==> config.mk <==
export PLATFORM = asap7
export DESIGN_NAME = rw_cmd_master_flat
export DESIGN_NICKNAME = d
export VERILOG_FILES = /design/src/rtl/rw_cmd_pkg.sv /design/src/rtl/rw_cmd_master_if.sv /design/src/rtl/rw_tag_fifo.sv /design/src/rtl/rw_cmd_master.sv /design/src/flat_wrapper.sv
export SDC_FILE = /design/constraint.sdc
export NUM_CORES = 1
export LEC_CHECK = 0
export BUFFER_PORTS_ARGS = -buffer_cell BUFx2_ASAP7_75t_R
export CORE_ASPECT_RATIO = 1.1
export CORE_UTILIZATION = 50
export CORNER = TC
export DETAILED_ROUTE_END_ITERATION = 8
export PLACE_DENSITY = 0.88
export SLEW_MARGIN = 30
export SYNTH_ARGS = -nofsm -noshare
export SYNTH_HDL_FRONTEND = slang
export SYNTH_SLANG_ARGS = --single-unit
==> constraint.sdc <==
# times in ps, capacitances in fF
create_clock -name clk -period 710 [get_ports clk]
set_clock_uncertainty 20 [all_clocks]
set_input_delay 71 -clock clk [delete_from_list [all_inputs] [get_ports clk]]
set_output_delay 71 -clock clk [all_outputs]
set_load 2 [all_outputs]
==> src/rtl/rw_cmd_pkg.sv <==
// rw_cmd_pkg: shared definitions for the read/write command master.
//   RW_OPCODE_WIDTH  width of the opcode field at the LSBs of a packed command
//   RW_OP_WRITE/READ opcode values placed on the wire
//   rw_state_e       top-level control state (RUN, DRAIN, EXIT, DONE)
//   rw_opcode()      maps the 1-bit request op onto the wide opcode field
package rw_cmd_pkg;

    localparam int unsigned RW_OPCODE_WIDTH = 64;

    localparam logic [RW_OPCODE_WIDTH-1:0] RW_OP_WRITE = 64'd0;
    localparam logic [RW_OPCODE_WIDTH-1:0] RW_OP_READ  = 64'd1;

    typedef enum logic [1:0] {
        RUN   = 2'd0,
        DRAIN = 2'd1,
        EXIT  = 2'd2,
        DONE  = 2'd3
    } rw_state_e;

    function automatic logic [RW_OPCODE_WIDTH-1:0] rw_opcode(input logic op);
        return op ? RW_OP_READ : RW_OP_WRITE;
    endfunction

endpackage

==> src/rtl/rw_cmd_master_if.sv <==
// rw_cmd_master_if: bundles every handshake and status signal of rw_cmd_master.
//   req_*      local request stream (user -> master)
//   cmd_*      packed command toward the push client {wdata, addr, opcode}
//   srv_rsp_*  server response from the pull client
//   rsp_*      matched response back to the user
//   exit_*     exit request / exit channel handshake
//   done, err, outstanding  status
// Modports: master (the command master's view), slave (the surrounding logic).
interface rw_cmd_master_if #(
    parameter int unsigned ADDR_WIDTH      = 64,
    parameter int unsigned DATA_WIDTH      = 64,
    parameter int unsigned MAX_OUTSTANDING = 4
);
    import rw_cmd_pkg::*;

    localparam int unsigned CNT_WIDTH = $clog2(MAX_OUTSTANDING + 1);
    localparam int unsigned CMD_WIDTH = RW_OPCODE_WIDTH + ADDR_WIDTH + DATA_WIDTH;

    logic                  req_vld;
    logic                  req_rdy;
    logic                  req_op;
    logic [ADDR_WIDTH-1:0] req_addr;
    logic [DATA_WIDTH-1:0] req_wdata;

    logic                  cmd_vld;
    logic                  cmd_rdy;
    logic [CMD_WIDTH-1:0]  cmd_data;

    logic                  srv_rsp_vld;
    logic                  srv_rsp_rdy;
    logic [DATA_WIDTH-1:0] srv_rsp_data;

    logic                  rsp_vld;
    logic                  rsp_rdy;
    logic                  rsp_op;
    logic [DATA_WIDTH-1:0] rsp_rdata;

    logic                  exit_req;
    logic                  exit_vld;
    logic                  exit_ack;

    logic                  done;
    logic                  err;
    logic [CNT_WIDTH-1:0]  outstanding;

    modport master (
        input  req_vld, req_op, req_addr, req_wdata,
        output req_rdy,
        output cmd_vld, cmd_data,
        input  cmd_rdy,
        input  srv_rsp_vld, srv_rsp_data,
        output srv_rsp_rdy,
        output rsp_vld, rsp_op, rsp_rdata,
        input  rsp_rdy,
        input  exit_req, exit_ack,
        output exit_vld, done, err, outstanding
    );

    modport slave (
        output req_vld, req_op, req_addr, req_wdata,
        input  req_rdy,
        input  cmd_vld, cmd_data,
        output cmd_rdy,
        output srv_rsp_vld, srv_rsp_data,
        input  srv_rsp_rdy,
        input  rsp_vld, rsp_op, rsp_rdata,
        output rsp_rdy,
        output exit_req, exit_ack,
        input  exit_vld, done, err, outstanding
    );

endinterface

==> src/rtl/rw_tag_fifo.sv <==
// rw_tag_fifo: small synchronous FIFO holding the op of each in-flight request.
//   clk, rst    clock, synchronous active-high reset (clears storage too)
//   push, wdata write side; ignored when full
//   pop, rdata  read side; rdata shows the head entry, pop ignored when empty
//   full, empty occupancy flags
module rw_tag_fifo #(
    parameter int unsigned DEPTH = 4,
    parameter int unsigned WIDTH = 1
) (
    input  logic             clk,
    input  logic             rst,
    input  logic             push,
    input  logic [WIDTH-1:0] wdata,
    input  logic             pop,
    output logic [WIDTH-1:0] rdata,
    output logic             full,
    output logic             empty
);

    localparam int unsigned PTR_W = (DEPTH > 1) ? $clog2(DEPTH) : 1;
    localparam int unsigned CNT_W = $clog2(DEPTH + 1);

    logic [WIDTH-1:0] mem [DEPTH];
    logic [PTR_W-1:0] wr_ptr_q;
    logic [PTR_W-1:0] rd_ptr_q;
    logic [CNT_W-1:0] count_q;
    logic             do_push;
    logic             do_pop;

    // Pointers wrap explicitly so non-power-of-two depths work.
    function automatic logic [PTR_W-1:0] ptr_inc(input logic [PTR_W-1:0] p);
        return (p == PTR_W'(DEPTH - 1)) ? '0 : p + 1'b1;
    endfunction

    assign full    = (count_q == CNT_W'(DEPTH));
    assign empty   = (count_q == '0);
    assign do_push = push && !full;
    assign do_pop  = pop && !empty;
    assign rdata   = mem[rd_ptr_q];

    always_ff @(posedge clk) begin
        if (rst) begin
            wr_ptr_q <= '0;
            rd_ptr_q <= '0;
            count_q  <= '0;
            for (int unsigned i = 0; i < DEPTH; i++) begin
                mem[i] <= '0;
            end
        end else begin
            if (do_push) begin
                mem[wr_ptr_q] <= wdata;
                wr_ptr_q      <= ptr_inc(wr_ptr_q);
            end
            if (do_pop) begin
                rd_ptr_q <= ptr_inc(rd_ptr_q);
            end
            if (do_push && !do_pop) begin
                count_q <= count_q + 1'b1;
            end else if (!do_push && do_pop) begin
                count_q <= count_q - 1'b1;
            end
        end
    end

endmodule

==> src/rtl/rw_cmd_master.sv <==
// rw_cmd_master: turns local read/write requests into packed commands for a push
// client, matches in-order server responses against a tag FIFO, and runs a
// drain-then-exit sequence on request.
//   clk, rst  single clock, synchronous active-high reset
//   bus       rw_cmd_master_if.master: req, cmd, srv_rsp, rsp, exit channels plus
//             done/err/outstanding status
// Optional feature (macro RW_CMD_MASTER_STATS_EN): adds 32-bit wrapping counters
//   wr_count, rd_count  accepted write / read requests
//   stall_count         cycles with cmd_vld && !cmd_rdy
module rw_cmd_master
    import rw_cmd_pkg::*;
#(
    parameter int unsigned ADDR_WIDTH      = 64,
    parameter int unsigned DATA_WIDTH      = 64,
    parameter int unsigned MAX_OUTSTANDING = 4
) (
    input logic             clk,
    input logic             rst,
    rw_cmd_master_if.master bus
`ifdef RW_CMD_MASTER_STATS_EN
    ,
    output logic [31:0]     wr_count,
    output logic [31:0]     rd_count,
    output logic [31:0]     stall_count
`endif
);

    localparam int unsigned CNT_W = $clog2(MAX_OUTSTANDING + 1);
    localparam int unsigned CMD_W = RW_OPCODE_WIDTH + ADDR_WIDTH + DATA_WIDTH;
    localparam logic [CNT_W-1:0] MAX_CNT = CNT_W'(MAX_OUTSTANDING);

    rw_state_e             state_q;
    logic                  exit_vld_q;
    logic                  done_q;

    logic                  cmd_vld_q;
    logic [CMD_W-1:0]      cmd_data_q;
    logic                  rsp_vld_q;
    logic                  rsp_op_q;
    logic [DATA_WIDTH-1:0] rsp_rdata_q;
    logic                  err_q;
    logic [CNT_W-1:0]      outstanding_q;

    logic                  cmd_free;
    logic                  req_rdy;
    logic                  req_acc;
    logic                  srv_rsp_rdy;
    logic                  srv_acc;
    logic                  retire;
    logic                  unexpected;
    logic [DATA_WIDTH-1:0] wdata_field;
    logic [CMD_W-1:0]      cmd_next;

    logic [0:0]            tag_op;
    logic                  fifo_full;
    logic                  fifo_empty;

    // ------------------------------------------------------------------
    // Handshake decode
    // ------------------------------------------------------------------
    // Credit check looks only at the registered count, so a retire in the
    // same cycle does not free a slot until the next cycle. The FIFO full
    // flag mirrors outstanding == MAX and only guards the tag store.
    assign cmd_free    = !cmd_vld_q || bus.cmd_rdy;
    assign req_rdy     = (state_q == RUN) && cmd_free && (outstanding_q < MAX_CNT) && !fifo_full;
    assign req_acc     = bus.req_vld && req_rdy;

    assign srv_rsp_rdy = !rsp_vld_q || bus.rsp_rdy;
    assign srv_acc     = bus.srv_rsp_vld && srv_rsp_rdy;
    assign retire      = srv_acc && !fifo_empty;
    assign unexpected  = srv_acc && fifo_empty;

    assign wdata_field = bus.req_op ? '0 : bus.req_wdata;
    assign cmd_next    = {wdata_field, bus.req_addr, rw_opcode(bus.req_op)};

    // ------------------------------------------------------------------
    // Tag FIFO: remembers the op of each issued command, in issue order
    // ------------------------------------------------------------------
    rw_tag_fifo #(
        .DEPTH (MAX_OUTSTANDING),
        .WIDTH (1)
    ) u_tag_fifo (
        .clk   (clk),
        .rst   (rst),
        .push  (req_acc),
        .wdata (bus.req_op),
        .pop   (retire),
        .rdata (tag_op),
        .full  (fifo_full),
        .empty (fifo_empty)
    );

    // ------------------------------------------------------------------
    // Command, response and credit datapath
    // ------------------------------------------------------------------
    always_ff @(posedge clk) begin
        if (rst) begin
            cmd_vld_q     <= 1'b0;
            cmd_data_q    <= '0;
            rsp_vld_q     <= 1'b0;
            rsp_op_q      <= 1'b0;
            rsp_rdata_q   <= '0;
            err_q         <= 1'b0;
            outstanding_q <= '0;
        end else begin
            // cmd_data holds its value while the push client stalls
            if (req_acc) begin
                cmd_vld_q  <= 1'b1;
                cmd_data_q <= cmd_next;
            end else if (bus.cmd_rdy) begin
                cmd_vld_q <= 1'b0;
            end

            if (retire) begin
                rsp_vld_q   <= 1'b1;
                rsp_op_q    <= tag_op[0];
                rsp_rdata_q <= bus.srv_rsp_data;
            end else if (bus.rsp_rdy) begin
                rsp_vld_q <= 1'b0;
            end

            // A response with nothing in flight is consumed and flagged.
            if (unexpected) begin
                err_q <= 1'b1;
            end

            case ({req_acc, retire})
                2'b10:   outstanding_q <= outstanding_q + 1'b1;
                2'b01:   outstanding_q <= outstanding_q - 1'b1;
                default: outstanding_q <= outstanding_q;
            endcase
        end
    end

    // ------------------------------------------------------------------
    // Control FSM with registered exit_vld / done
    // ------------------------------------------------------------------
    always_ff @(posedge clk) begin
        if (rst) begin
            state_q    <= RUN;
            exit_vld_q <= 1'b0;
            done_q     <= 1'b0;
        end else begin
            case (state_q)
                RUN: begin
                    if (bus.exit_req) begin
                        state_q <= DRAIN;
                    end
                end
                DRAIN: begin
                    if ((outstanding_q == '0) && !cmd_vld_q) begin
                        state_q    <= EXIT;
                        exit_vld_q <= 1'b1;
                    end
                end
                EXIT: begin
                    if (bus.exit_ack) begin
                        state_q    <= DONE;
                        exit_vld_q <= 1'b0;
                        done_q     <= 1'b1;
                    end
                end
                DONE: begin
                    state_q <= DONE;
                end
                default: begin
                    state_q <= RUN;
                end
            endcase
        end
    end

    // ------------------------------------------------------------------
    // Optional statistics counters
    // ------------------------------------------------------------------
`ifdef RW_CMD_MASTER_STATS_EN
    logic [31:0] wr_count_q;
    logic [31:0] rd_count_q;
    logic [31:0] stall_count_q;

    always_ff @(posedge clk) begin
        if (rst) begin
            wr_count_q    <= '0;
            rd_count_q    <= '0;
            stall_count_q <= '0;
        end else begin
            if (req_acc && !bus.req_op) begin
                wr_count_q <= wr_count_q + 32'd1;
            end
            if (req_acc && bus.req_op) begin
                rd_count_q <= rd_count_q + 32'd1;
            end
            if (cmd_vld_q && !bus.cmd_rdy) begin
                stall_count_q <= stall_count_q + 32'd1;
            end
        end
    end

    assign wr_count    = wr_count_q;
    assign rd_count    = rd_count_q;
    assign stall_count = stall_count_q;
`endif

    // ------------------------------------------------------------------
    // Outputs
    // ------------------------------------------------------------------
    assign bus.req_rdy     = req_rdy;
    assign bus.cmd_vld     = cmd_vld_q;
    assign bus.cmd_data    = cmd_data_q;
    assign bus.srv_rsp_rdy = srv_rsp_rdy;
    assign bus.rsp_vld     = rsp_vld_q;
    assign bus.rsp_op      = rsp_op_q;
    assign bus.rsp_rdata   = rsp_rdata_q;
    assign bus.exit_vld    = exit_vld_q;
    assign bus.done        = done_q;
    assign bus.err         = err_q;
    assign bus.outstanding = outstanding_q;

endmodule

==> src/flat_wrapper.sv <==
// flat-port wrapper written by rule: the top's interface ports become plain ports
module rw_cmd_master_flat import rw_cmd_pkg::*;
#(
    parameter int unsigned ADDR_WIDTH      = 64,
    parameter int unsigned DATA_WIDTH      = 64,
    parameter int unsigned MAX_OUTSTANDING = 4
)
  (clk, rst, bus_req_vld, bus_req_op, bus_req_addr, bus_req_wdata, bus_req_rdy, bus_cmd_vld, bus_cmd_data, bus_cmd_rdy, bus_srv_rsp_vld, bus_srv_rsp_data, bus_srv_rsp_rdy, bus_rsp_vld, bus_rsp_op, bus_rsp_rdata, bus_rsp_rdy, bus_exit_req, bus_exit_ack, bus_exit_vld, bus_done, bus_err, bus_outstanding);
  rw_cmd_master_if #(.ADDR_WIDTH(ADDR_WIDTH), .DATA_WIDTH(DATA_WIDTH), .MAX_OUTSTANDING(MAX_OUTSTANDING)) bus_i ();
  input logic clk;
  input logic rst;
  input wire logic [$bits(bus_i.req_vld)-1:0] bus_req_vld;
  input wire logic [$bits(bus_i.req_op)-1:0] bus_req_op;
  input wire logic [$bits(bus_i.req_addr)-1:0] bus_req_addr;
  input wire logic [$bits(bus_i.req_wdata)-1:0] bus_req_wdata;
  output wire logic [$bits(bus_i.req_rdy)-1:0] bus_req_rdy;
  output wire logic [$bits(bus_i.cmd_vld)-1:0] bus_cmd_vld;
  output wire logic [$bits(bus_i.cmd_data)-1:0] bus_cmd_data;
  input wire logic [$bits(bus_i.cmd_rdy)-1:0] bus_cmd_rdy;
  input wire logic [$bits(bus_i.srv_rsp_vld)-1:0] bus_srv_rsp_vld;
  input wire logic [$bits(bus_i.srv_rsp_data)-1:0] bus_srv_rsp_data;
  output wire logic [$bits(bus_i.srv_rsp_rdy)-1:0] bus_srv_rsp_rdy;
  output wire logic [$bits(bus_i.rsp_vld)-1:0] bus_rsp_vld;
  output wire logic [$bits(bus_i.rsp_op)-1:0] bus_rsp_op;
  output wire logic [$bits(bus_i.rsp_rdata)-1:0] bus_rsp_rdata;
  input wire logic [$bits(bus_i.rsp_rdy)-1:0] bus_rsp_rdy;
  input wire logic [$bits(bus_i.exit_req)-1:0] bus_exit_req;
  input wire logic [$bits(bus_i.exit_ack)-1:0] bus_exit_ack;
  output wire logic [$bits(bus_i.exit_vld)-1:0] bus_exit_vld;
  output wire logic [$bits(bus_i.done)-1:0] bus_done;
  output wire logic [$bits(bus_i.err)-1:0] bus_err;
  output wire logic [$bits(bus_i.outstanding)-1:0] bus_outstanding;
  assign bus_i.req_vld = bus_req_vld;
  assign bus_i.req_op = bus_req_op;
  assign bus_i.req_addr = bus_req_addr;
  assign bus_i.req_wdata = bus_req_wdata;
  assign bus_req_rdy = bus_i.req_rdy;
  assign bus_cmd_vld = bus_i.cmd_vld;
  assign bus_cmd_data = bus_i.cmd_data;
  assign bus_i.cmd_rdy = bus_cmd_rdy;
  assign bus_i.srv_rsp_vld = bus_srv_rsp_vld;
  assign bus_i.srv_rsp_data = bus_srv_rsp_data;
  assign bus_srv_rsp_rdy = bus_i.srv_rsp_rdy;
  assign bus_rsp_vld = bus_i.rsp_vld;
  assign bus_rsp_op = bus_i.rsp_op;
  assign bus_rsp_rdata = bus_i.rsp_rdata;
  assign bus_i.rsp_rdy = bus_rsp_rdy;
  assign bus_i.exit_req = bus_exit_req;
  assign bus_i.exit_ack = bus_exit_ack;
  assign bus_exit_vld = bus_i.exit_vld;
  assign bus_done = bus_i.done;
  assign bus_err = bus_i.err;
  assign bus_outstanding = bus_i.outstanding;
  rw_cmd_master #(.ADDR_WIDTH(ADDR_WIDTH), .DATA_WIDTH(DATA_WIDTH), .MAX_OUTSTANDING(MAX_OUTSTANDING)) u_core (.clk(clk), .rst(rst), .bus(bus_i));
endmodule
==> results of run 1 <==
==> how the worst min path moves through the flow <==
stage                     slack [ps]                      endpoint                          from  cells after the start
after floorplan                   49  u_core.u_tag_fifo.count_q[0]  u_core.u_tag_fifo.count_q[0]                      2
after global placement            43      u_core.bus.cmd_data[131]      u_core.bus.cmd_data[131]                      2
after detailed placement          43      u_core.bus.cmd_data[161]      u_core.bus.cmd_data[161]                      2
after CTS                       0.01      u_core.bus.rsp_rdata[41]          bus_srv_rsp_data[41]                      3
after global routing            0.02       u_core.bus.cmd_data[84]              bus_req_addr[20]                      4
final                              5  u_core.u_tag_fifo.count_q[2]                   bus_req_vld                      4
==> worst reg2reg max path: stages, from the launching register on <==
cell and delay (ps):
DFFHQNx1_ASAP7_75t_R 72, AND2x2_ASAP7_75t_R 36, AO221x2_ASAP7_75t_R 44, INVx5_ASAP7_75t_R 18
NAND2x2_ASAP7_75t_R 18, AND2x4_ASAP7_75t_R 35, BUFx24_ASAP7_75t_R 47, AO32x1_ASAP7_75t_R 58
==> cells in the mapped netlist <==
library cell	n	area, µm²
AND3x1_ASAP7_75t_R	8	0.6998
AO22x2_ASAP7_75t_R	60	8.748
OR3x1_ASAP7_75t_R	73	6.386
BUFx3_ASAP7_75t_R	6	0.5249
AO21x1_ASAP7_75t_R	13	1.137
OA221x2_ASAP7_75t_R	1	0.2333
OA21x2_ASAP7_75t_R	5	0.5103
AND3x4_ASAP7_75t_R	1	0.2041
AO221x1_ASAP7_75t_R	1	0.1458
NAND2x2_ASAP7_75t_R	1	0.1458
INVx2_ASAP7_75t_R	1	0.05832
OA211x2_ASAP7_75t_R	68	7.932
XNOR2x2_ASAP7_75t_R	1	0.1604
AO22x1_ASAP7_75t_R	5	0.6561
AOI21x1_ASAP7_75t_R	5	0.5832
AND5x1_ASAP7_75t_R	1	0.1166
NAND3x1_ASAP7_75t_R	1	0.1604
AND2x2_ASAP7_75t_R	12	1.050
BUFx6f_ASAP7_75t_R	4	0.5832
OR2x2_ASAP7_75t_R	2	0.1750
INVx1_ASAP7_75t_R	216	9.448
BUFx2_ASAP7_75t_R	120	8.748
BUFx12f_ASAP7_75t_R	1	0.2624
INVx5_ASAP7_75t_R	1	0.1021
OR4x1_ASAP7_75t_R	4	0.4082
NAND2x1_ASAP7_75t_R	6	0.5249
OAI21x1_ASAP7_75t_R	4	0.4666
TIELOx1_ASAP7_75t_R	1	0.04374
AND4x1_ASAP7_75t_R	4	0.4082
BUFx4f_ASAP7_75t_R	1	0.1166
OAI22x1_ASAP7_75t_R	1	0.1458
AO32x1_ASAP7_75t_R	64	7.465
NOR2x1_ASAP7_75t_R	6	0.5249
AO33x2_ASAP7_75t_R	1	0.1458
AO221x2_ASAP7_75t_R	1	0.1604
DFFHQNx1_ASAP7_75t_R	215	62.69
AND2x4_ASAP7_75t_R	1	0.1458
==> report_power, final <==
part / internal [mW] / total, mW / switching [mW]
Sequential: 0.523 / 0.561 / 0.0378
Combinational: 0.250 / 0.535 / 0.284
Clock: 0.158 / 0.289 / 0.131
==> per-stage QoR <==
stage          utilization  cells  cell area (µm²)
4_1_cts             0.7304   1703            175.7
5_1_grt             0.7445   1741            179.1
3_5_place_dp        0.6196   1379            149.1
3_3_place_gp        0.6148   1375            147.9
6_report            0.7445   1741            179.1
2_1_floorplan            -    978            124.7
==> cells by family after synthesis <==
family,count (synthesis),share of synthesized area
flip-flops,215,0.5138
AO/OA/AOI/OAI,229,0.2322
XOR/XNOR,1,0.001314
other,1,0.0003585
AND/OR/NAND/NOR,120,0.08974
buffers and inverters,350,0.1626
==> timing repair <==
item,in CTS,in global routing
endpoints found under the hold margin,150,36
hold buffers,279,36
endpoints found under the setup margin,0,0
==> cell type report <==
type                            count  area, µm²  area share
Sequential cell                   215      62.69      0.3500
Timing Repair Buffer              730      54.78      0.3058
Multi-Input combinational cell    350      39.44      0.2202
Inverter                          218      9.623     0.05373
Clock buffer                       42      6.094     0.03403
Tap cell                          120      3.499     0.01954
Tie cell                           63      2.756     0.01539
Clock inverter                      3     0.2187    0.001221
==> per-layer routing <==
metal | up-vias | GRT usage | routed length, µm | part of all wire
M1 | 4326 | - | - | -
M6 | 0 | 0 | 0 | 0
M5 | 0 | 0.07463 | 346 | 0.088
M3 | 1225 | 0.2987 | 1921 | 0.49
M2 | 5778 | 0.2627 | 1057 | 0.27
M4 | 351 | 0.07515 | 621 | 0.16
M7 | - | 0 | 0 | 0
==> registers in the layout, summed over array words and instances (netlist names) <==
name	flops
u_core.bus.cmd_data	129
u_core.bus.rsp_rdata	64
u_core.u_tag_fifo.mem	4
u_core.bus.outstanding	3
u_core.u_tag_fifo.count_q	3
u_core.state_q	2
u_core.u_tag_fifo.rd_ptr_q	2
u_core.u_tag_fifo.wr_ptr_q	2
u_core.bus.cmd_vld	1
u_core.bus.done	1
u_core.bus.err	1
u_core.bus.exit_vld	1
u_core.bus.rsp_op	1
u_core.bus.rsp_vld	1
==> results by stage, run 1 <==
Layout:
- The top cell types in the final layout, fill and taps aside, are BUFx2_ASAP7_75t_R, INVx1_ASAP7_75t_R, DFFHQNx1_ASAP7_75t_R.
- The commonest non-fill, non-tap cell in the layout is BUFx2_ASAP7_75t_R.
- The number of inserted diodes is 0.
- The share of final-layout standard cells stronger than drive strength 1 is 0.5750.
- Counting the fill cells in the layout gives 870.
- The net count of the finished layout is 1804.
- The area growth from synthesis to layout is 46.78%.

STA:
- The final clock period utilization by the worst path is 0.5399.
- The final period demand of the worst path is 383.3 ps.
- The minimum setup slack in the final design is 326.7 ps.
- The count of endpoints failing hold in the final timing report is 0.
- Setup repair after global routing left no endpoint under its margin.
- Across all hold checks on the routed design, the worst slack comes to 4.832 ps.
- The total negative slack for setup checks is 0 ps.
- The maximum operating frequency is 2609 MHz.
- Setup violations remaining at the end of the flow were counted as 0.
- Headroom to the max-slew limit came out at 0.4453.
- The final number of max-transition violations came to 0.
- The slew at the pin with the worst max-slew slack is 177.5 ps.

Setup path:
- The signal on the critical path passes through AND2x2 > AO221x2 > INVx5 > BUFx2.
- The worst setup path is captured at a primary output.
- The library cell contributing the largest single delay on the critical path is DFFHQNx1_ASAP7_75t_R.
- STA classifies the critical path startpoint as a register.
- The startpoint identified for the worst register-to-register timing path is u_core.u_tag_fifo.count_q[0].
- The critical path in this run is classified as reg2out.
- The maximum fanout encountered on the critical timing path is 9.
- The launching instance or port of the critical path is u_core.u_tag_fifo.count_q[0].
- The critical path ends at bus_req_rdy.
- For this run, the slowest stage of the critical path takes 72 ps.
- The critical path crosses 4 cells after its start point.
- In this run the register-to-register setup slack is 356 ps.
- The number of cells on the worst reg-to-reg path is 7.
- For the worst setup path, the data arrival time is 292 ps.
- In this design, the largest share of critical-path delay is due to flip-flops.
- The capture instance of the worst register-to-register path is u_core.bus.cmd_data[139].
- The data required time of the critical path is 619 ps.
- The critical path contains buffers and inverters numbering 2 combined.

Die:
- The floorplan step set the die height to 18.38 µm.
- The initialized floorplan defines 60 standard-cell rows.
- The effective utilization at floorplan is 0.5072.
- The die covers 310.6 µm².
- For this design the top-level I/O count stands at 468.
- From left edge to right edge, the die measures 16.89 µm.
- The total area inside the core boundary comes to 240.6 µm².

Routing:
- The number of detailed-route iterations in the first pass is 4.
- The initial detailed-routing violation count is 301.
- Dividing the detail-routed wire length by the instance count gives 2.267 µm.
- The detailed router placed 11680 vias in this run.
- The mean number of vias per cell is 6.709.
- The number of design rule violations left after detail routing is 0.
- The number of routed nets with antenna violations is 0.
- The wire length reported by the detailed router is 3947 µm.

Global routing:
- Entering global routing, the biggest net connects 131 pins.
- Summed over all layers, the global routing overflow is 0.
- The via count of the first global-routing pass is 11217.
- The first-pass GRT wire length is 5814 µm.
- Across every metal layer, demand over resource in global routing totals 0.1447.

CTS:
- The later pin in the worst-skew pair is clocked with a latency of 98 ps.
- Clock tree synthesis inserted a total of 25 buffers.
- The number of gates resized after CTS was 0.
- Clock-pin slew was measured on the worst setup and hold paths at 16 ps.
- The clock passes through at most 3 buffers.
- In this run the clock root is driven by a BUFx4_ASAP7_75t_R.
- The post-CTS setup buffer count is 0.
- The TritonCTS clock tree is built.
- In this run the number of H-tree levels came out at 1.
- The number of sinks on the clock net is 215.

Worst hold path:
- The path type of the worst min-delay path is in2reg.

Power:
- The design draws 1.384 mW.
- The static leakage is 166.2 nW.
- In this run the power density over the cells is 7726 nW/µm².
- The maximum resistive drop on vdd is 3879 µV.

Place:
- The number of input and output port buffers inserted is 404.
- At the end of routability-driven placement, the weighted congestion stood at 0.5806.
- Detailed placement ended at an HPWL of 2341 µm.
- The pre-CTS worst setup slack is 294.2 ps.

Run status:
- The run finished with clean final reports.

Run:
- The tool flagged a number of max-cap violations equal to 0.

Synth:
- The number of warnings reported in the yosys synthesis log is 1.
- After synthesis, the netlist uses 37 different library cells.
- A synthesized cell averages 0.1332 µm².
- The synthesized design contains 215 register bits.
- The post-synthesis cell count is 916.
- The sequential-to-total area share from yosys stat is 0.5138.
- The netlist area before placement is 122.0 µm².
No activity file was read; power rests on OpenSTA's default activity.
==> inputs of run 2 (changes only) <==
CORE_UTILIZATION = 43   (was 50)
PLACE_DENSITY = 0.81   (was 0.88)
clock period = 350 ps   (was 710 ps; I/O delays follow)
==> run 2 against run 1 <==
The flow now finishes with violations (hold timing). Worst hold slack lost 30 ps. Combinational power grew 140%. Die area grew 14%. Critical endpoint is now u_core.bus.cmd_data[167].
==> results by stage, run 2 (synthesized netlist as in run 1, its figures left out) <==
STA:
- The smallest clock period supported by the final layout is computed as 345.2 ps.
- The number of setup violations in the final report is 0 (unchanged).
- The worst slew margin relative to its limit is 0.4164 (-0.02888).
- The final number of max-transition violations was 0 (unchanged).
- The smallest hold slack is -24.92 ps (-29.76 ps).
- The slew at the pin with the worst max-slew slack came to 186.8 ps (+9.243 ps).
- The maximum operating frequency is 2897 MHz.
- The minimum setup slack in the final design is 4.801 ps (-321.9 ps).
- In the finished design, the share of the clock period the worst path needs comes to 0.9863.
- The count of endpoints failing hold in the final timing report is 94 (+94).

Routing:
- The count of vias placed by the detailed router is 13534 (+16%).
- The number of routed nets with antenna violations is 0 (unchanged).
- The mean number of vias per cell is 6.497 (-3.2%).
- The number of detailed-route iterations in the first pass is 6 (+2).
- The initial detailed-routing violation count is 295 (-2.0%).
- The average wire length per cell after detail routing was 2.245 µm (-0.96%).
- The number of design rule violations left after detail routing is 0 (unchanged).
- The wire length reported by the detailed router is 4677 µm (+18%).

Place:
- The sum of net half-perimeters after detailed placement is 2341 µm (about the same).
- The pre-CTS worst setup slack came to 22.21 ps (-272.0 ps).
- The placer congestion estimate came to 0.5822 (+0.28%).
- The number of input and output port buffers inserted is 404 (unchanged).

Die:
- The effective utilization at floorplan is 0.4350 (-0.07223).
- The die outline area is 355.2 µm² (+14%).
- The area of the core is 280.5 µm² (+17%).
- The number of I/O pins is 468 (unchanged).
- The total number of placement rows is 65 (+8.3%).
- The die boundary width is 18.06 µm (+6.9%).
- The die boundary height is 19.67 µm (+7.0%).

Setup path:
- The setup slack on the worst flop-to-flop path was 5 ps (-351 ps).
- The combined buffer and inverter count along the critical path is 3 (+1).
- The critical path is of the reg2reg type.
- The data required time of the critical path is 413 ps (-206 ps).
- The maximum fanout encountered on the critical timing path is 30 (+21).
- STA classifies the critical path endpoint as a register.
- The kind of cell adding the most delay to the critical path is simple AND/OR/NAND/NOR gates.
- STA classifies the critical path startpoint as a register.
- The capture instance of the worst register-to-register path is u_core.bus.cmd_data[167].
- The logic depth of the worst register-to-register path is 8 (+1).
- The library cell contributing the largest single delay on the critical path is DFFHQNx1_ASAP7_75t_R.
- The critical path goes through AND2x2 > AO221x2 > INVx5 > NAND2x2 > AND2x6 > BUFx4f > AO32x1 > BUFx2.
- The arrival time at the worst endpoint is 409 ps (+116 ps).
- The largest stage delay on the critical path is 60 ps (-11 ps).
- The startpoint of the worst register-to-register path is u_core.u_tag_fifo.count_q[1].

CTS:
- The cell at the root of the clock tree is BUFx4_ASAP7_75t_R.
- The maximum root-to-sink buffer count is 3 (unchanged).
- The clock transition time at the flip-flop clock pins of the worst setup and hold paths is 17 ps (about the same).
- The number of buffers inserted during clock tree synthesis is 26 (+4.0%).
- The H-tree depth is 1 (unchanged).
- The number of sinks on the clock net is 215 (unchanged).
- The TritonCTS clock tree is built.
- The clock latency at the later pin of the worst-skew pair is 98 ps (about the same).

Global routing:
- The first-pass GRT wire length is 5579 µm (-4.0%).
- The via count of the first global-routing pass came to 11152 (-0.58%).
- The global routing M4 resource utilization is 0.05718 (-0.01796).
- The total global routing overflow is 0 (unchanged).
- The pin count of the biggest net entering global routing is 82 (-37%).
- In this run the most used layer during global routing was M3.
- The M3 usage in global routing was 0.2438 (-0.05486).
- The global router's overall resource usage came to 0.1214 (-0.02337).
- The M2 track utilization from global routing is 0.2233 (-0.03942).

Run status:
- The final reports fail on hold timing.
- The run finished, with violations left.

Layout:
- The commonest non-fill, non-tap cell in the layout is BUFx2_ASAP7_75t_R.
- The top cell types in the final layout, fill and taps aside, are BUFx2_ASAP7_75t_R, INVx1_ASAP7_75t_R, DFFHQNx1_ASAP7_75t_R.
- The core utilization of the finished layout is 0.7239 (-0.02058).
- The share of final-layout standard cells stronger than drive strength 1 was 0.6472 (+0.07226).
- Compared with the post-synthesis result, the final layout area differs by 66.42%.
- The net count of the finished layout is 2135 (+18%).
- The number of inserted diodes is 0 (unchanged).
- The flip-flop count of the largest register, all copies and words added is 129 (unchanged).

Run:
- The max capacitance violation total came to 0 (unchanged).

Worst hold path:
- The startpoint of the most critical hold path is bus_req_wdata[54].
- The path with the worst hold slack has its endpoint at u_core.bus.cmd_data[182].
- The hold path depth is 4 (unchanged).
- The min-delay analysis places its worst path in the category in2reg.

Power:
- The static leakage is 197.4 nW (+19%).
- The power density over cell area is 14920 nW/µm² (+93%).
- The maximum resistive drop on vdd was 8533 µV (+120%).
- The overall power of the completed layout came to 3.030 mW (+120%).
run 2: cell count changes in the layout (fill, tap and decap cells not counted):
cell,change
BUFx2_ASAP7_75t_R,+328
BUFx3_ASAP7_75t_R,+6
BUFx10_ASAP7_75t_R,+4
BUFx4f_ASAP7_75t_R,-4
BUFx24_ASAP7_75t_R,-3
BUFx6f_ASAP7_75t_R,+2
BUFx8_ASAP7_75t_R,+2
INVx3_ASAP7_75t_R,-2
AND2x4_ASAP7_75t_R,-1
AND2x6_ASAP7_75t_R,+1
BUFx16f_ASAP7_75t_R,-1
run 2: per-layer routing:
metal	wire, µm	part of all wire	up-vias
M1	-	-	4989
M2	1231	0.26	6714
M3	2376	0.51	1381
M4	631	0.13	436
M5	432	0.092	8
M6	0	0	6
M7	4	0.00086	-
run 2: stage by stage:
stage                     cells  area, µm²  TNS [ps]
after floorplan             978      124.7         0
after global placement     1397      149.5         0
after detailed placement   1397      149.5         0
after CTS                  1735      177.6         0
after global routing       2083      203.1    -2.428
final                      2083      203.1         0
run 2: worst max path at each step:
stage	startpoint	end	slack (ps)	cells after the start
6_report	u_core.u_tag_fifo.count_q[1]	u_core.bus.cmd_data[167]	5	8
5_1_grt	u_core.u_tag_fifo.count_q[1]	u_core.bus.cmd_data[150]	-1	8
4_1_cts	u_core.u_tag_fifo.count_q[1]	u_core.bus.cmd_data[161]	5	8
3_5_place_dp	u_core.u_tag_fifo.count_q[1]	u_core.bus.cmd_data[182]	22	7
3_3_place_gp	u_core.u_tag_fifo.count_q[1]	u_core.bus.cmd_data[182]	25	7
2_1_floorplan	u_core.u_tag_fifo.count_q[0]	u_core.bus.cmd_data[100]	46	7
run 2: area by class of cell:
class | instances | area, µm²
timing repair buffer | 1060 | 77.90
fill | 1013 | 77.45
sequential | 215 | 62.69
multi-input combinational | 350 | 39.47
inverter | 218 | 9.623
clock buffer | 46 | 6.765
tap | 130 | 3.791
tie | 63 | 2.756
clock inverter | 1 | 0.07290
run 2: repair_timing:
item / 4_1_cts / 5_1_grt
endpoints found under the hold margin: 211 / 211
setup endpoints to repair: 0 / 47
resized for setup: 0 / 3
setup buffers: 0 / 0
hold buffers: 291 / 348
run 2: worst register-to-register path: cells and delay by family, from the launching register on:
family | cells | stage delay [ps]
AO/OA/AOI/OAI | 2 | 79
AND/OR/NAND/NOR | 3 | 91
buffers and inverters | 3 | 81
flip-flops | 1 | 60
run 2: where the power goes:
group | internal [mW] | switching, mW | total, mW | leakage (nW)
Clock | 0.357 | 0.271 | 0.628 | 9.00
Combinational | 0.620 | 0.646 | 1.27 | 141
Sequential | 1.06 | 0.0752 | 1.14 | 47.8
==> inputs of run 3 (changes only) <==
REMOVE_ABC_BUFFERS = 1   (was not set)
==> run 3 against run 2 <==
The run still ends with hold timing unresolved. Sequential power hardly changed. Via count is 2.3% higher. Register-to-register slack worse by 2 ps. Largest power group unchanged. Clock power is 4.1% lower.
==> results by stage, run 3 (synthesized netlist as in run 1, its figures left out) <==
Global routing:
- M2 is the most crowded layer.
- The first-pass GRT wire length is 5755 µm (+3.2%).
- The global routing M4 resource utilization is 0.08572 (+0.02854).
- The global router's overall resource usage came to 0.1248 (+0.003475).
- The via count of the first global-routing pass is 10975 (-1.6%).
- The pin count of the biggest net entering global routing is 82 (unchanged).
- The total global routing overflow was 0 (unchanged).
- The M2 track utilization from global routing was 0.2552 (+0.03188).
- The M3 usage in global routing came to 0.2367 (-0.007124).

Place:
- The sum of net half-perimeters after detailed placement is 2383 µm (+1.8%).
- The total instance count after detailed placement is 1397 (unchanged).
- The placer congestion estimate is 0.5620 (-3.5%).
- The instance area at placement is 149.8 µm² (+0.17%).
- The pre-CTS worst setup slack is 27.32 ps (+5.113 ps).
- The number of input and output port buffers inserted is 404 (unchanged).

STA:
- The smallest hold slack is -25.64 ps (-0.7136 ps).
- The final clock period utilization by the worst path is 0.9908 (+0.004491).
- The slew at the pin with the worst max-slew slack is 131.8 ps (-54.95 ps).
- The total negative slack for setup checks is 0 ps (unchanged).
- The final number of max-transition violations is 0 (unchanged).
- The maximum operating frequency is 2884 MHz (-0.45%).
- The worst slew margin relative to its limit is 0.5881 (+0.1717).
- The final period demand of the worst path is 346.8 ps (+1.572 ps).
- The count of endpoints failing hold in the final timing report is 102 (+8.5%).
- The minimum setup slack in the final design is 3.229 ps (-1.572 ps).
- The number of setup violations in the final report is 0 (unchanged).

Run status:
- The final reports fail on hold timing.
- The flow ran to the end, but the final reports show violations.

Worst hold path:
- The min-delay analysis places its worst path in the category in2reg.

Layout:
- The number of inserted diodes is 0 (unchanged).
- The post-route non-filler standard cell count came to 2082 (-0.048%).
- The core utilization of the finished layout is 0.7236 (about the same).
- The library cell used most frequently in the layout, excluding fill and tap cells, is BUFx2_ASAP7_75t_R.
- The area growth from synthesis to layout is 66.35% (about the same).
- The net count of the finished layout is 2134 (-0.047%).
- The share of final-layout standard cells stronger than drive strength 1 is 0.6475 (about the same).
- The flip-flop count of the largest register, all copies and words added was 129 (unchanged).
- Leaving out fill and tap cells, the most frequent cells in the layout are BUFx2_ASAP7_75t_R, DFFHQNx1_ASAP7_75t_R, INVx1_ASAP7_75t_R.
- The post-route standard cell area excluding fillers is 203.0 µm² (about the same).
- The number of filler cells placed in the layout came to 918 (-9.4%).

Power:
- The static leakage is 197.2 nW (about the same).
- The overall power of the completed layout came to 3.028 mW (about the same).
- The maximum resistive drop on vdd came to 6989 µV (-18%).
- The power density over cell area came to 14920 nW/µm² (about the same).

Setup path:
- Walking the worst path, the cells encountered are AND2x2 > AO221x2 > INVx5 > AND3x4 > BUFx6f > AO32x1 > BUFx2.
- The library cell contributing the largest single delay on the critical path is DFFHQNx1_ASAP7_75t_R.
- STA classifies the critical path startpoint as a register.
- The kind of capture point of the worst setup path is a register.
- The data required time of the critical path is 412 ps (about the same).
- The maximum fanout encountered on the critical timing path is 58 (+93%).
- The largest stage delay on the critical path was 60 ps (about the same).
- The arrival time at the worst endpoint is 409 ps (about the same).
- The type of the setup path with the least slack is reg2reg.

CTS:
- The cell sitting at the root of the clock tree is a BUFx4_ASAP7_75t_R.
- The clock transition time at the flip-flop clock pins of the worst setup and hold paths was 17 ps (about the same).
- The H-tree depth was 1 (unchanged).
- The number of buffers inserted during clock tree synthesis came to 25 (-3.8%).
- TritonCTS built the clock tree.
- The number of sinks on the clock net is 215 (unchanged).
- The clock latency at the later pin of the worst-skew pair is 98 ps (about the same).
- The maximum root-to-sink buffer count came to 3 (unchanged).

Die:
- The total number of placement rows came to 65 (unchanged).
- The effective utilization at floorplan is 0.4350 (unchanged).
- The area of the core is 280.5 µm² (unchanged).
- The number of I/O pins came to 468 (unchanged).
- The die boundary height is 19.67 µm (unchanged).
- The die outline area is 355.2 µm² (unchanged).
- The die boundary width is 18.06 µm (unchanged).

Routing:
- The count of vias placed by the detailed router is 13839 (+2.3%).
- The number of design rule violations left after detail routing was 0 (unchanged).
- The average wire length per cell after detail routing is 2.378 µm (+5.9%).
- The initial detailed-routing violation count is 335 (+14%).
- The number of detailed-route iterations in the first pass is 4 (-2).
- The mean number of vias per cell is 6.647 (+2.3%).
- The number of routed nets with antenna violations is 0 (unchanged).
- The wire length reported by the detailed router was 4952 µm (+5.9%).

Run:
- The max capacitance violation total is 0 (unchanged).
## run 3: cell types whose count changed in the layout (fill, tap and decap cells not counted), moves of 2 or more
cell | previous run | this run
BUFx8_ASAP7_75t_R | 24 | 22
BUFx3_ASAP7_75t_R | 11 | 7
BUFx6f_ASAP7_75t_R | 4 | 8
BUFx10_ASAP7_75t_R | 6 | 4
## run 3: report_power, final
part	switching [mW]	internal (mW)	total (mW)
Clock	0.269	0.333	0.602
Sequential	0.0815	1.06	1.14
Combinational	0.660	0.624	1.28
Total	1.01	2.02	3.03
## run 3: final cells by class
cell class	instances	area (µm²)	area share
clock inverters	2	0.1458	0.0007183
well taps	130	3.791	0.01868
repair buffers	1060	78.19	0.3852
clock buffers	44	6.328	0.03117
flip-flops and latches	215	62.69	0.3089
multi-input cells	350	39.44	0.1943
tie cells	63	2.756	0.01358
inverters	218	9.637	0.04748
## run 3: metal layers
layer / routed length, µm / up-vias
M1: - / 4987
M2: 1396 / 6878
M3: 2335 / 1712
M4: 1004 / 258
M5: 213 / 4
M6: 2 / 0
M7: 0 / -
## run 3: critical path: cells and delay by family, from the launching register on
| kind | cells | cell delay [ps] |
|---|---|---|
| DFF | 1 | 60 |
| AOI/OAI and AO/OA | 2 | 81 |
| and+or+nand+nor | 2 | 68 |
| buffers and inverters | 3 | 74 |
## run 3: final timing paths
path | from | end | slack, ps | cells after the start
max | u_core.u_tag_fifo.count_q[1] | u_core.bus.cmd_data[152] | 3 | 7
min | bus_req_wdata[7] | u_core.bus.cmd_data[135] | -26 | 4
max reg2reg | u_core.u_tag_fifo.count_q[1] | u_core.bus.cmd_data[152] | 3 | 7
min reg2reg | u_core.bus.cmd_data[187] | u_core.bus.cmd_data[187] | 47 | 2
## run 3: what timing repair did
action | in CTS | in global routing
gates resized for setup | 0 | 3
hold buffers | 291 | 348
setup buffers | 0 | 0
setup endpoints to repair | 0 | 25
endpoints found under the hold margin | 211 | 211
